$ cat config.mk
export PLATFORM = asap7
export DESIGN_NAME = keypad_col_scanner
export DESIGN_NICKNAME = d
export VERILOG_FILES = /design/src/rtl/keypad_col_scanner.sv
export SDC_FILE = /design/constraint.sdc
export NUM_CORES = 1
export LEC_CHECK = 0
export BUFFER_PORTS_ARGS = -buffer_cell BUFx3_ASAP7_75t_R
export CAP_MARGIN = 40
export CORE_MARGIN = 2.5
export CORE_UTILIZATION = 35
export CORNER = TC
export DETAILED_ROUTE_END_ITERATION = 10
export GPL_TIMING_DRIVEN = 0
export SYNTH_ARGS = -nofsm -noshare
export SYNTH_HDL_FRONTEND = slang
export SYNTH_SLANG_ARGS = --single-unit
export TNS_END_PERCENT = 100
$ cat constraint.sdc
# times in ps, capacitances in fF
create_clock -name clk -period 315 [get_ports clk]
set_input_delay 15.75 -clock clk [delete_from_list [all_inputs] [get_ports clk]]
set_output_delay 15.75 -clock clk [all_outputs]
set_load 1 [all_outputs]
$ cat src/rtl/keypad_col_scanner.sv
// rtl/keypad_col_scanner.sv - 4x4 keypad row scanner with debounced single-key capture
module keypad_col_scanner #(
    parameter int SCAN_DIV     = 16,
    parameter int DEBOUNCE_CNT = 1000,
    parameter int CNT_W        = 16
) (
    input  logic       clk,
    input  logic       rst_n,
    input  logic [3:0] col_in,
    output logic [3:0] row_out,
    output logic [3:0] key_code,
    output logic       key_valid,
    output logic       key_held
);

    typedef enum logic [1:0] {
        SCAN     = 2'd0,
        DEBOUNCE = 2'd1,
        PRESSED  = 2'd2
    } state_t;

    localparam logic [CNT_W-1:0] SCAN_LAST = CNT_W'(SCAN_DIV - 1);
    localparam logic [CNT_W-1:0] DEB_LAST  = CNT_W'(DEBOUNCE_CNT - 1);

    state_t           state;
    logic [CNT_W-1:0] cnt;
    logic [1:0]       row_idx;
    logic [3:0]       col_meta;
    logic [3:0]       col_s;
    logic [3:0]       ref_pat;
    logic [1:0]       col_idx;
    logic             col_ok;

    // Exactly one low column is a usable key; anything else is idle or ghosted.
    always_comb begin
        col_idx = 2'd0;
        col_ok  = 1'b1;
        case (col_s)
            4'b1110: col_idx = 2'd0;
            4'b1101: col_idx = 2'd1;
            4'b1011: col_idx = 2'd2;
            4'b0111: col_idx = 2'd3;
            default: col_ok  = 1'b0;
        endcase
    end

    always_ff @(posedge clk) begin
        if (!rst_n) begin
            col_meta  <= 4'b1111;
            col_s     <= 4'b1111;
            state     <= SCAN;
            cnt       <= '0;
            row_idx   <= 2'd0;
            row_out   <= 4'b1110;
            ref_pat   <= 4'b1111;
            key_code  <= 4'h0;
            key_valid <= 1'b0;
            key_held  <= 1'b0;
        end else begin
            col_meta  <= col_in;
            col_s     <= col_meta;
            key_valid <= 1'b0;
            case (state)
                SCAN: begin
                    if (cnt == SCAN_LAST) begin
                        cnt <= '0;
                        if (col_ok) begin
                            state   <= DEBOUNCE;
                            ref_pat <= col_s;
                        end else begin
                            row_out <= {row_out[2:0], row_out[3]};
                            row_idx <= row_idx + 2'd1;
                        end
                    end else begin
                        cnt <= cnt + 1'b1;
                    end
                end
                DEBOUNCE: begin
                    // Any deviation abandons the candidate but keeps the current row.
                    if (col_s != ref_pat) begin
                        cnt   <= '0;
                        state <= SCAN;
                    end else if (cnt == DEB_LAST) begin
                        cnt       <= '0;
                        state     <= PRESSED;
                        key_code  <= {row_idx, col_idx};
                        key_valid <= 1'b1;
                        key_held  <= 1'b1;
                    end else begin
                        cnt <= cnt + 1'b1;
                    end
                end
                PRESSED: begin
                    if (col_s != 4'b1111) begin
                        cnt <= '0;
                    end else if (cnt == DEB_LAST) begin
                        cnt      <= '0;
                        key_held <= 1'b0;
                        state    <= SCAN;
                        row_out  <= {row_out[2:0], row_out[3]};
                        row_idx  <= row_idx + 2'd1;
                    end else begin
                        cnt <= cnt + 1'b1;
                    end
                end
                default: begin
                    state <= SCAN;
                    cnt   <= '0;
                end
            endcase
        end
    end

endmodule

# == Word level (Yosys, flattened, before mapping) ==
# Cells that the tools add are included.
# op_classes
n_bitwise,3
add_sub_neg,2
n_mux,30
eq_ne,18
reduce_logical,10
# ops
op,count
two-way mux 16 bit,4
one-hot mux 16 bit (3 select lines),1
two-way mux 2 bit,10
"adder 16 x 1 -> 16 bit, second input constant",1
"== test 16 x 10 -> 1 bit, second input constant",1
"== test 16 x 4 -> 1 bit, second input constant",1
two-way mux 4 bit,4
AND reduction 5 bit,3
"!= test 2 bit, second input constant",7
"== test 4 bit, second input constant",3
one-hot mux 2 bit (3 select lines),2
one-hot mux 4 bit (2 select lines),1
two-way mux 1 bit,6
AND reduction 3 bit,2
"== test 4 x 3 -> 1 bit, second input constant",1
!= test 4 bit,1
"!= test 4 bit, second input constant",1
one-hot mux 2 bit (2 select lines),1
nonzero test 2 bit,2
OR reduction 4 bit,1
"!= test 3 bit, second input constant",1
NOT 1 bit,3
OR reduction 3 bit,1
"adder 2 x 1 -> 2 bit, second input constant",1
other kinds (4),4
# totals
out_inout_bits,10
inputBits,6
register_bits,42
word_cells,73

# == Depth between registers and ports, before layout ==
# Gate-level depths: netlist of run 1.
# logic_depth
ltp_word,6
mapped_depth,8
ltp_nobuf,6

# == Worst setup path before layout of run 1 ==
# No wires, ideal clock.
# synth_path
kind,flip-flop to flip-flop
from,reg cnt[0]
to,reg row_idx[0]
period_less_slack_ps,300.7
required_ps,297.6
setup_time_ps,17.4
stages_incl_launch_ff,8
slack_ps,14.3
t_arrival_ps,283.3
path_cell_list,DFFHQNx1 > OR3x2 > OR5x1 > NOR3x1 > OAI21x1 > BUFx3 > XOR2x2 > AND2x2
# synth_via
elab_chain_cells,3
elab_cells_between_ends,5
cone_classes,eq/ne: 4; reduce/logical: 1
# synth_rtl
element,line,text
from (decl),26,logic [CNT_W-1:0] cnt;
from (signal assigned),75,cnt <= cnt + 1'b1;
from (signal assigned),90,cnt <= cnt + 1'b1;
from (signal assigned),103,cnt <= cnt + 1'b1;
== test 16 x 10 -> 1 bit / == test 16 x 4 -> 1 bit (equally long branches),"96, 65",
!= test 2 bit (no line),-,
AND reduction 5 bit (no line) *,-,
to (signal assigned),72,row_idx <= row_idx + 2'd1;
to (signal assigned),101,row_idx <= row_idx + 2'd1;
to (decl),27,logic [1:0] row_idx;
# Mark *: on every way between the ends. The rest lies on a longest branch, timed or not.
# A chain may end at the register's enable or synchronous reset.

# == Final worst setup path of run 1 ==
# layout_path
from,reg cnt[0]
to,reg cnt[1]
# layout_via
elab_chain_cells,4
elab_cells_between_ends,8
cone_classes,add/sub: 1; eq/ne: 2; mux: 5
# layout_rtl
element,line,text
adder 16 x 1 -> 16 bit / == test 16 x 10 -> 1 bit (equally long branches),-,
two-way mux 16 bit,"83, 96",
"two-way mux 16 bit, on equally long branches","94, 80",
one-hot mux 16 bit (3 select lines) *,63,case (state)
# Marked as above.

==> results.ini, run 1 <==
[setup_path]
critPathKind=reg2reg
crit_path_start_kind=flop
end_kind=flop
ff2ff_path_depth=7
critical_path_required_ps=374
worstPathMaxFanout=10
crit_arrival_ps=363

[global_routing]
grt_max_degree=14
grt_first_pass_wirelength_um=752
grt_pass1_vias=1731
overflow=0
grt.total_usage_pct=2.86

[yosys]
syn_inst=214
synth_async_sr_flop_share_pct=0
synth_area_per_cell_um2=0.131
synthesis.nets=220
synth_top_cell_by_area=DFFHQNx1
synthTopCellsByArea=DFFHQNx1, NAND2x1, AND3x1
yosys-top-cells-count=DFFHQNx1, INVx1, NAND2x1
ys_types=30
synth_top_area_share_pct=43.8
yosysSeqAreaShare_pct=43.8
ys.warnings.count=1
ys.flop_type=DFFHQNx1
syn_area_um2=27.9
synth_most_common_cell=DFFHQNx1
ys_ff_latch=42

[die]
die_w_um=13.9
num_rows=32
io_pins=16
die-height_um=13.9
fp.dieArea_um2=194
start_util_pct=36.5
core_area_um2=76.5

[drt]
first_iter_violations=26
dr_wl_m3_um=209
wl_m2_um=193
antenna_left=0
vias_per_cell=5.75
drtPass1Iterations=2
wl_m4_um=23
avgRoutedWirePerCell_um=1.39
drt-total-wl_um=442
dr_total_vias=1828
drc=0

[power_and_ir_drop]
power_density_mw_per_mm2=7760
ir_worst_vdd_uv=1610
p_leak_nw=31.9

[cells_and_area]
diodes=0
nets=259
fin_area_um2=33.1
area.growth.synth_to_final_pct=18.5
drive_gt1_share_pct=37.8

[sta]
tightest_slew_ps=69.6
period_needed_ps=305
finalSetupViolCount=0
hold_viol=0
period_share_pct=96.8
fmax_mhz=3280
finalMaxSlewViolations=0
finClkSkew_ps=4.99
setup_ws_ps=10.2
whs_ps=5.98
slew_headroom_pct=78.3

[hold_path]
hold_depth=3
hold_class=in2reg

[place]
place_hpwl_um=329
pre_cts_ws_ps=-3.18
io_buffers=14
placed_area_um2=31.0
place_congestion=0.506

[clock_network]
cts_root_buf=BUFx2
cts_htree_levels=2
clkSlewWorstSetupHoldPaths_ps=39
cts-buffers-inserted=5
clock_path_buffers=2
cts_tree=done
worstSkewPairLatency_ps=55
cts.sinks=42

[status]
status=completed

[flow_run]
maxCapViolations=0

## cells by family after synthesis
logic type | count (synthesis) | synth area share [%]
compound gates | 31 | 12.5
xor+xnor | 7 | 4.02
buf+inv | 34 | 6.47
flops | 42 | 43.8
simple gates | 100 | 33.1
## path summary, 6_finish.rpt
| path | endpoint | start | slack (ps) |
|---|---|---|---|
| worst min-delay path | row_idx[0] | rst_n | 6 |
| worst max-delay path | cnt[1] | cnt[0] | 10 |
| worst min register to register | col_s[0] | col_meta[0] | 40 |
| worst max register to register | cnt[1] | cnt[0] | 10 |
## power breakdown
group | internal (mW) | switching, mW
clock | 0.0246 | 0.0523
combinational | 0.0112 | 0.00934
sequential | 0.158 | 0.00122
total | 0.194 | 0.0629
## area by class of cell
class | count | area [µm²]
fill | 385 | 43.4
multi-input combinational | 138 | 13.9
sequential | 42 | 12.2
timing repair buffer | 32 | 2.67
tap | 64 | 1.87
inverter | 26 | 1.14
buffer | 8 | 0.671
clock buffer | 6 | 0.481
clock inverter | 2 | 0.146
## flip-flops by register name (all words and copies together), names as in the netlist
| name | flops |
|---|---|
| col_s | 4 |
| col_meta | 4 |
| key_code | 4 |
| key_valid | 1 |
| row_idx | 2 |
| key_held | 1 |
| state | 2 |
| row_out | 4 |
| ref_pat | 4 |
| cnt | 16 |
## metrics by stage
stage	power (mW)	instances	setup TNS, ps	util (%)
2_1_floorplan	0.181	214	0	-
3_3_place_gp	0.184	292	-10.5	40.5
3_5_place_dp	0.184	292	-8.65	40.5
4_1_cts	0.259	314	0	42.8
5_1_grt	0.265	318	-0.250	43.3
6_report	0.257	318	0	43.3
## cell usage in the layout, fill, tap and decap left out, drive strengths merged, types with 5 or more instances in the layout
| cell | count |
|---|---|
| NAND2 | 22 |
| AO21 | 7 |
| BUF | 46 |
| XOR2 | 5 |
| OAI21 | 7 |
| AND2 | 14 |
| DFFHQN | 42 |
| OA211 | 5 |
| INV | 28 |
| AND3 | 16 |
| OR2 | 15 |
| NOR2 | 9 |
| OR3 | 8 |
## per-layer routing
| metal | global-route usage [%] | part of all wire, % |
|---|---|---|
| M7 | 0 | 0 |
| M6 | 0 | 0 |
| M5 | 0.767 | 3.6 |
| M4 | 1.28 | 5.2 |
| M3 | 5.46 | 47 |
| M2 | 6.39 | 44 |
## what timing repair did
item | 4_1_cts | 5_1_grt
pin swaps | 0 | 3
setup buffers | 5 | 4
hold buffers | 9 | 0
endpoints found under the hold margin | 5 | 0
setup endpoints to repair | 11 | 11
resized for setup | 0 | 0
## worst max-delay path, stage by stage, from the launching register on
cell and delay [ps]:
DFFHQNx1 64, OR3x2 48, OR5x1 60, OR2x2 32, OA21x2 18, OA21x2 34
BUFx6f 26, AND2x2 22
(Power assumes the default switching activity.)
==> inputs of run 2 (changes only) <==
--- a/config.mk
+++ b/config.mk
@@ -5,6 +5,7 @@
 export SDC_FILE = /design/constraint.sdc
 export NUM_CORES = 1
 export LEC_CHECK = 0
+export ABC_AREA = 1
 export BUFFER_PORTS_ARGS = -buffer_cell BUFx3_ASAP7_75t_R
 export CAP_MARGIN = 40
 export CORE_MARGIN = 2.5
==> run 2 against run 1 <==
  * Register-to-register slack gained 9 ps
  * Synthesized area grew 19%
  * Clock-buffer cell count grew 1
  * Clock power grew 83%
  * Clock skew grew 1.3 ps
  * Worst hold slack lost 1.8 ps
  * Routed wire length grew 6.1%
  * Sequential cell count is the same
  * Synthesized cell count grew 12%
  * Combinational power grew 24%
  * Worst setup slack gained 9.5 ps
  * Largest cell class unchanged
  * Highest routed layer unchanged
==> results.ini, run 2 <==
[setup_path]
critPathKind=reg2reg
end_kind=flop
crit_path_start_kind=flop
worstPathMaxFanout=10  ; unchanged
r2r_slack_ps=20  ; +9 ps
reg2reg_from=cnt[12]
critical_path_required_ps=360  ; -13 ps
crit_arrival_ps=341  ; -23 ps
regToRegEndpoint=cnt[3]
ff2ff_path_depth=10  ; +3

[global_routing]
grt_max_degree=16  ; +2
grt.total_usage_pct=2.85  ; -0.013 points
grt_first_pass_wirelength_um=800  ; +6.4%
overflow=0  ; unchanged
grt_pass1_vias=1720  ; -0.64%

[die]
start_util_pct=36.3  ; -0.20 points
core_area_um2=91.3  ; +19%
die_w_um=14.7  ; +5.7%
fp.dieArea_um2=217  ; +12%
io_pins=16  ; unchanged
die-height_um=14.7  ; +5.7%
num_rows=35  ; +9.4%

[sta]
tightest_slew_ps=101  ; +31.0 ps
rsz0062_at_grt=false
finalSetupViolCount=0  ; unchanged
finClkSkew_ps=6.28  ; +1.29 ps
fin_tns_setup_ps=0  ; unchanged
fmax_mhz=3390  ; +3.2%
finalMaxSlewViolations=0  ; unchanged
period_needed_ps=295  ; -9.45 ps
slew_headroom_pct=68.6  ; -9.7 points
hold_viol=0  ; unchanged
period_share_pct=93.8  ; -3.0 points

[power_and_ir_drop]
intPower_uw=252  ; +30%
power.switching_uw=75.2  ; +20%
p_leak_nw=36.8  ; +15%
p_clk_share_pct=43.1  ; +13 points
seqPwrFrac_pct=49.1  ; -13 points
power_density_mw_per_mm2=8300  ; +6.9%
ir_worst_vdd_uv=2650  ; +65%
combinationalPowerShare_pct=7.8  ; -0.2 points
p_sw_share_pct=23.0  ; -1.5 points

[drt]
avgRoutedWirePerCell_um=1.34  ; -3.6%
drtPass1Iterations=2  ; unchanged
first_iter_violations=41  ; +58%
vias_per_cell=5.26  ; -8.5%
drc=0  ; unchanged
antenna_left=0  ; unchanged
drt-total-wl_um=469  ; +6.1%
dr_total_vias=1841  ; +0.71%

[yosys]
ys.warnings.count=1  ; unchanged
yosysSeqAreaShare_pct=36.9  ; -6.9 points
synthTopCellsByArea=DFFHQNx1, NAND2x1, XOR2x2
synth_top_area_share_pct=36.9  ; -6.9 points
yosys-top-cells-count=DFFHQNx1, INVx1, NAND2x1
ys_types=27  ; -10%
ys_ff_latch=42  ; unchanged
synth_area_per_cell_um2=0.139  ; +6.3%
synth_top_cell_by_area=DFFHQNx1
syn_inst=239  ; +12%
syn_area_um2=33.2  ; +19%
synthesis.nets=245  ; +11%
synth_async_sr_flop_share_pct=0  ; unchanged
ys.flop_type=DFFHQNx1
synth_most_common_cell=DFFHQNx1

[cells_and_area]
post-route-util_pct=43.2  ; -0.046 points
diodes=0  ; unchanged
registers.top_by_ff_count=cnt
largest_reg_flops=16  ; unchanged
area.growth.synth_to_final_pct=19.0
nets=285  ; +10%
drive_gt1_share_pct=37.1  ; -0.65 points
final_common_cell=DFFHQNx1
final_cell_mix=DFFHQNx1, INVx1, NAND2x1, BUFx3

[place]
io_buffers=14  ; unchanged
place_hpwl_um=348  ; +5.7%
place_congestion=0.517  ; +2.2%

[status]
status=completed

[flow_run]
maxCapViolations=0  ; unchanged

[hold_path]
hold_class=in2reg
hold_depth=4  ; +1
hold_end=col_meta[3]
min_from=col_in[3]

[clock_network]
clkSlewWorstSetupHoldPaths_ps=48  ; +9 ps
cts_resized=0  ; unchanged
cts_htree_levels=2  ; unchanged
worstSkewPairLatency_ps=58  ; +3 ps
cts_tree=done
cts_root_buf=BUFx2
cts.sinks=42  ; unchanged
clock_path_buffers=2  ; unchanged
cts-buffers-inserted=5  ; unchanged

-- run 2: cell types whose count changed in the layout (fill, tap and decap cells not counted), moves of 8 or more --
| cell | previous run | this run |
|---|---|---|
| AND2x2 | 14 | 5 |
| AND3x1 | 16 | 3 |
| AOI21x1 | 1 | 14 |
| NOR2x1 | 9 | 21 |
| NOR2x2 | 0 | 13 |
| OR2x2 | 15 | 6 |
| XOR2x2 | 5 | 13 |
-- run 2: worst max path at each step --
stage | to | slack [ps] | from
3_3_place_gp | cnt[5] | 12 | cnt[0]
5_1_grt | cnt[4] | 6 | cnt[12]
6_report | cnt[3] | 20 | cnt[12]
4_1_cts | cnt[11] | 4 | cnt[0]
3_5_place_dp | cnt[11] | 10 | cnt[0]
2_1_floorplan | cnt[10] | 29 | cnt[12]
-- run 2: repair_timing --
| action | 4_1_cts | 5_1_grt |
|---|---|---|
| hold buffers | 12 | 1 |
| endpoints found under the setup margin | 0 | 10 |
| hold endpoints to repair | 8 | 1 |
| setup buffers | 0 | 6 |
-- run 2: cells by family after synthesis --
group	count (synthesis)	synth area share, %
compound gates	35	12.3
simple gates	100	33.1
xor+xnor	21	10.2
flops	42	36.9
buf+inv	41	7.52
-- run 2: per-stage QoR --
stage	cells	total power [mW]	worst slack (ps)	cell area (µm²)	hold slack, ps
after floorplan	239	0.188	29.0	33.2	26.4
after global placement	323	0.190	12.3	36.4	39.2
after detailed placement	323	0.190	9.66	36.4	39.8
after CTS	343	0.331	4.44	38.9	1.33
after global routing	350	0.336	6.34	39.5	0.529
final	350	0.327	19.7	39.5	4.22
-- run 2: final cells by class --
type                       count  area, µm²
clock inverter                 1      0.321
buffer                         9       1.04
sequential                    42       12.2
clock buffer                   7       1.24
fill                         443       51.9
timing repair buffer          33       2.70
inverter                      32       1.46
tap                           70       2.04
multi-input combinational    156       18.4
-- run 2: worst max-delay path, cell delays in order (launching register included) --
cell and delay (ps):
DFFHQNx1 80, NAND2x2 25, NOR2x2 17, NAND2x1 20, NOR2x1 15, NAND2x1 21
NAND2x2 17, NAND2x1 21, OAI21x1 23, BUFx12f 29, NOR2x2 11
-- run 2: power groups by stage --
stage | registers, mW | clock network [mW] | logic (mW)
after floorplan | 0.168 | 0 | 0.0198
after global placement | 0.168 | 0 | 0.0224
after detailed placement | 0.168 | 0 | 0.0224
after CTS | 0.161 | 0.145 | 0.0250
after global routing | 0.161 | 0.148 | 0.0268
final | 0.161 | 0.141 | 0.0255
-- run 2: routing by layer --
layer	wire (µm)	part of all wire (%)	GRT usage (%)
M3	226	48	5.18
M2	198	42	6.28
M4	23	4.9	1.14
M6	0	0	0
M7	0	0	0
M5	21	4.5	1.39
==> inputs of run 3 (changes only) <==
--- a/config.mk
+++ b/config.mk
@@ -6,11 +6,13 @@
 export NUM_CORES = 1
 export LEC_CHECK = 0
 export ABC_AREA = 1
+export ABC_CLOCK_PERIOD_IN_PS = 315
 export BUFFER_PORTS_ARGS = -buffer_cell BUFx3_ASAP7_75t_R
 export CAP_MARGIN = 40
 export CORE_MARGIN = 2.5
 export CORE_UTILIZATION = 35
 export CORNER = TC
+export CTS_BUF_LIST = BUFx8_ASAP7_75t_R BUFx16f_ASAP7_75t_R
 export DETAILED_ROUTE_END_ITERATION = 10
 export GPL_TIMING_DRIVEN = 0
 export SYNTH_ARGS = -nofsm -noshare
==> run 3 against run 2 <==
  * Worst setup slack gained 1.8 ps
  * Global-route usage decreased by 0.076 points
  * Clock power rose by 14%
  * Clock-buffer cell count is the same
  * Cell count decreased by 2.9%
  * Clock skew is 2.9 ps lower
  * Critical path depth shrank 2
  * Routed wire length fell by 2.6%
  * Total power up 6.1%
  * Design area is 1.3% lower
  * Worst hold slack got worse by 1.9 ps
  * Critical endpoint is now row_idx[0]
  * Largest cell class unchanged
  * Largest power group unchanged
  * Highest routed layer unchanged
==> results.ini, run 3 (synthesized netlist as in run 2, its figures left out) <==
[status]
status=completed

[setup_path]
ff2ff_path_depth=8  ; -2
critical_path_required_ps=360  ; about the same
worstPathMaxFanout=8  ; -2
startpoint=cnt[12]
crit_arrival_ps=339  ; -2 ps
crit_path_start_kind=flop
reg2reg_from=cnt[12]
critPathKind=reg2reg
end_kind=flop

[drt]
first_iter_violations=41  ; unchanged
drc=0  ; unchanged
drt-total-wl_um=457  ; -2.6%
drtPass1Iterations=3  ; +1
dr_total_vias=1793  ; -2.6%
antenna_left=0  ; unchanged
vias_per_cell=5.27  ; +0.26%
avgRoutedWirePerCell_um=1.34  ; +0.31%

[hold_path]
hold_depth=3  ; -1
hold_class=in2reg
min_from=col_in[1]

[flow_run]
maxCapViolations=0  ; unchanged

[cells_and_area]
drive_gt1_share_pct=34.8  ; -2.3 points
diodes=0  ; unchanged
area.growth.synth_to_final_pct=17.5
final_cell_mix=DFFHQNx1, INVx1, NAND2x1, NOR2x1, BUFx3
nets=275  ; -3.5%
fin_area_um2=39.0  ; -1.3%
registers.top_by_ff_count=cnt
final_common_cell=DFFHQNx1
largest_reg_flops=16  ; unchanged

[global_routing]
grt_first_pass_wirelength_um=787  ; -1.6%
grt_max_degree=16  ; unchanged
grtUsagem2_pct=6.22  ; -0.062 points
overflow=0  ; unchanged
grtUsagem4_pct=1.14  ; unchanged
grt_use_m3_pct=5.00  ; -0.18 points
grt.total_usage_pct=2.77  ; -0.076 points
busiest_layer=M2
grt_pass1_vias=1696  ; -1.4%

[sta]
hold_viol=0  ; unchanged
rsz0062_at_grt=false
period_needed_ps=294  ; -1.81 ps
period_share_pct=93.2  ; -0.57 points
tightest_slew_ps=102  ; +1.42 ps
fin_tns_setup_ps=0  ; unchanged
finClkSkew_ps=3.37  ; -2.92 ps
finalSetupViolCount=0  ; unchanged
fmax_mhz=3410  ; +0.62%
slew_headroom_pct=68.1  ; -0.44 points
finalMaxSlewViolations=0  ; unchanged

[place]
place_hpwl_um=348  ; unchanged
io_buffers=14  ; unchanged
place_congestion=0.517  ; unchanged
placed_area_um2=36.4  ; unchanged

[power_and_ir_drop]
power_density_mw_per_mm2=8920  ; +7.4%
ir_worst_vdd_uv=3280  ; +24%
p_leak_nw=35.9  ; -2.3%

[clock_network]
cts-buffers-inserted=5  ; unchanged
worstSkewPairLatency_ps=49  ; -9 ps
cts_htree_levels=2  ; unchanged
cts_root_buf=BUFx8
clock_path_buffers=2  ; unchanged
cts_tree=done
cts.sinks=42  ; unchanged
clkSlewWorstSetupHoldPaths_ps=21  ; -27 ps

[die]
num_rows=35  ; unchanged
core_area_um2=91.3  ; unchanged
die_w_um=14.7  ; unchanged
start_util_pct=36.3  ; unchanged
io_pins=16  ; unchanged
fp.dieArea_um2=217  ; unchanged
die-height_um=14.7  ; unchanged

run 3: cell count changes in the layout (fill, tap and decap cells not counted):
cell,change
BUFx8,+5
BUFx2,-11
BUFx16f,+2
BUFx24,-2
BUFx3,-4
run 3: final timing paths:
path                  to  slack [ps]
min          col_meta[1]           2
min reg2reg     col_s[2]          45
max           row_idx[0]          21
max reg2reg   row_idx[0]          21
run 3: per-stage QoR:
| step | power (mW) | hold WS [ps] | instances | utilization (%) | worst slack, ps |
|---|---|---|---|---|---|
| floorplan | 0.188 | 26.4 | 239 | - | 29.0 |
| global placement | 0.190 | 39.2 | 323 | 39.9 | 12.3 |
| detailed placement | 0.190 | 39.8 | 323 | 39.9 | 9.66 |
| CTS | 0.351 | 2.98 | 338 | 42.5 | 12.3 |
| global route | 0.355 | 1.91 | 340 | 42.6 | 4.89 |
| finish | 0.347 | 2.34 | 340 | 42.6 | 21.5 |
run 3: per-layer routing:
| metal | vias to the layer above | part of all wire, % | wire [µm] |
|---|---|---|---|
| M5 | 0 | 4.4 | 20 |
| M3 | 37 | 47 | 214 |
| M1 | 794 | - | - |
| M6 | 0 | 0 | 0 |
| M4 | 15 | 5.5 | 25 |
| M2 | 947 | 43 | 196 |
| M7 | - | 0 | 0 |
run 3: area by class of cell:
cell class | count | area (µm²)
flip-flops and latches | 42 | 12.2
inverters | 32 | 1.46
multi-input cells | 156 | 18.4
clock inverters | 1 | 0.321
clock buffers | 7 | 1.52
well taps | 70 | 2.04
repair buffers | 23 | 1.91
fillers | 428 | 52.4
plain buffers | 9 | 1.04
run 3: timing repair:
| action | in CTS | in global routing |
|---|---|---|
| hold endpoints to repair | 8 | 0 |
| setup buffers | 0 | 2 |
| endpoints found under the setup margin | 0 | 6 |
| gates resized for setup | 0 | 0 |
| hold buffers | 7 | 0 |
run 3: critical path, stage by stage (launching register included):
cell and delay, ps:
DFFHQNx1 73, NAND2x2 25, NOR2x2 17, NAND2x1 20, NOR3x1 25, AOI21x1 54, NOR2x2 41, NAND2x1 22
AOI21x1 11
run 3: power by group:
part,internal (mW),switching (mW)
sequential,0.160,0.00230
clock,0.0995,0.0614
combinational,0.0115,0.0128
total,0.271,0.0765
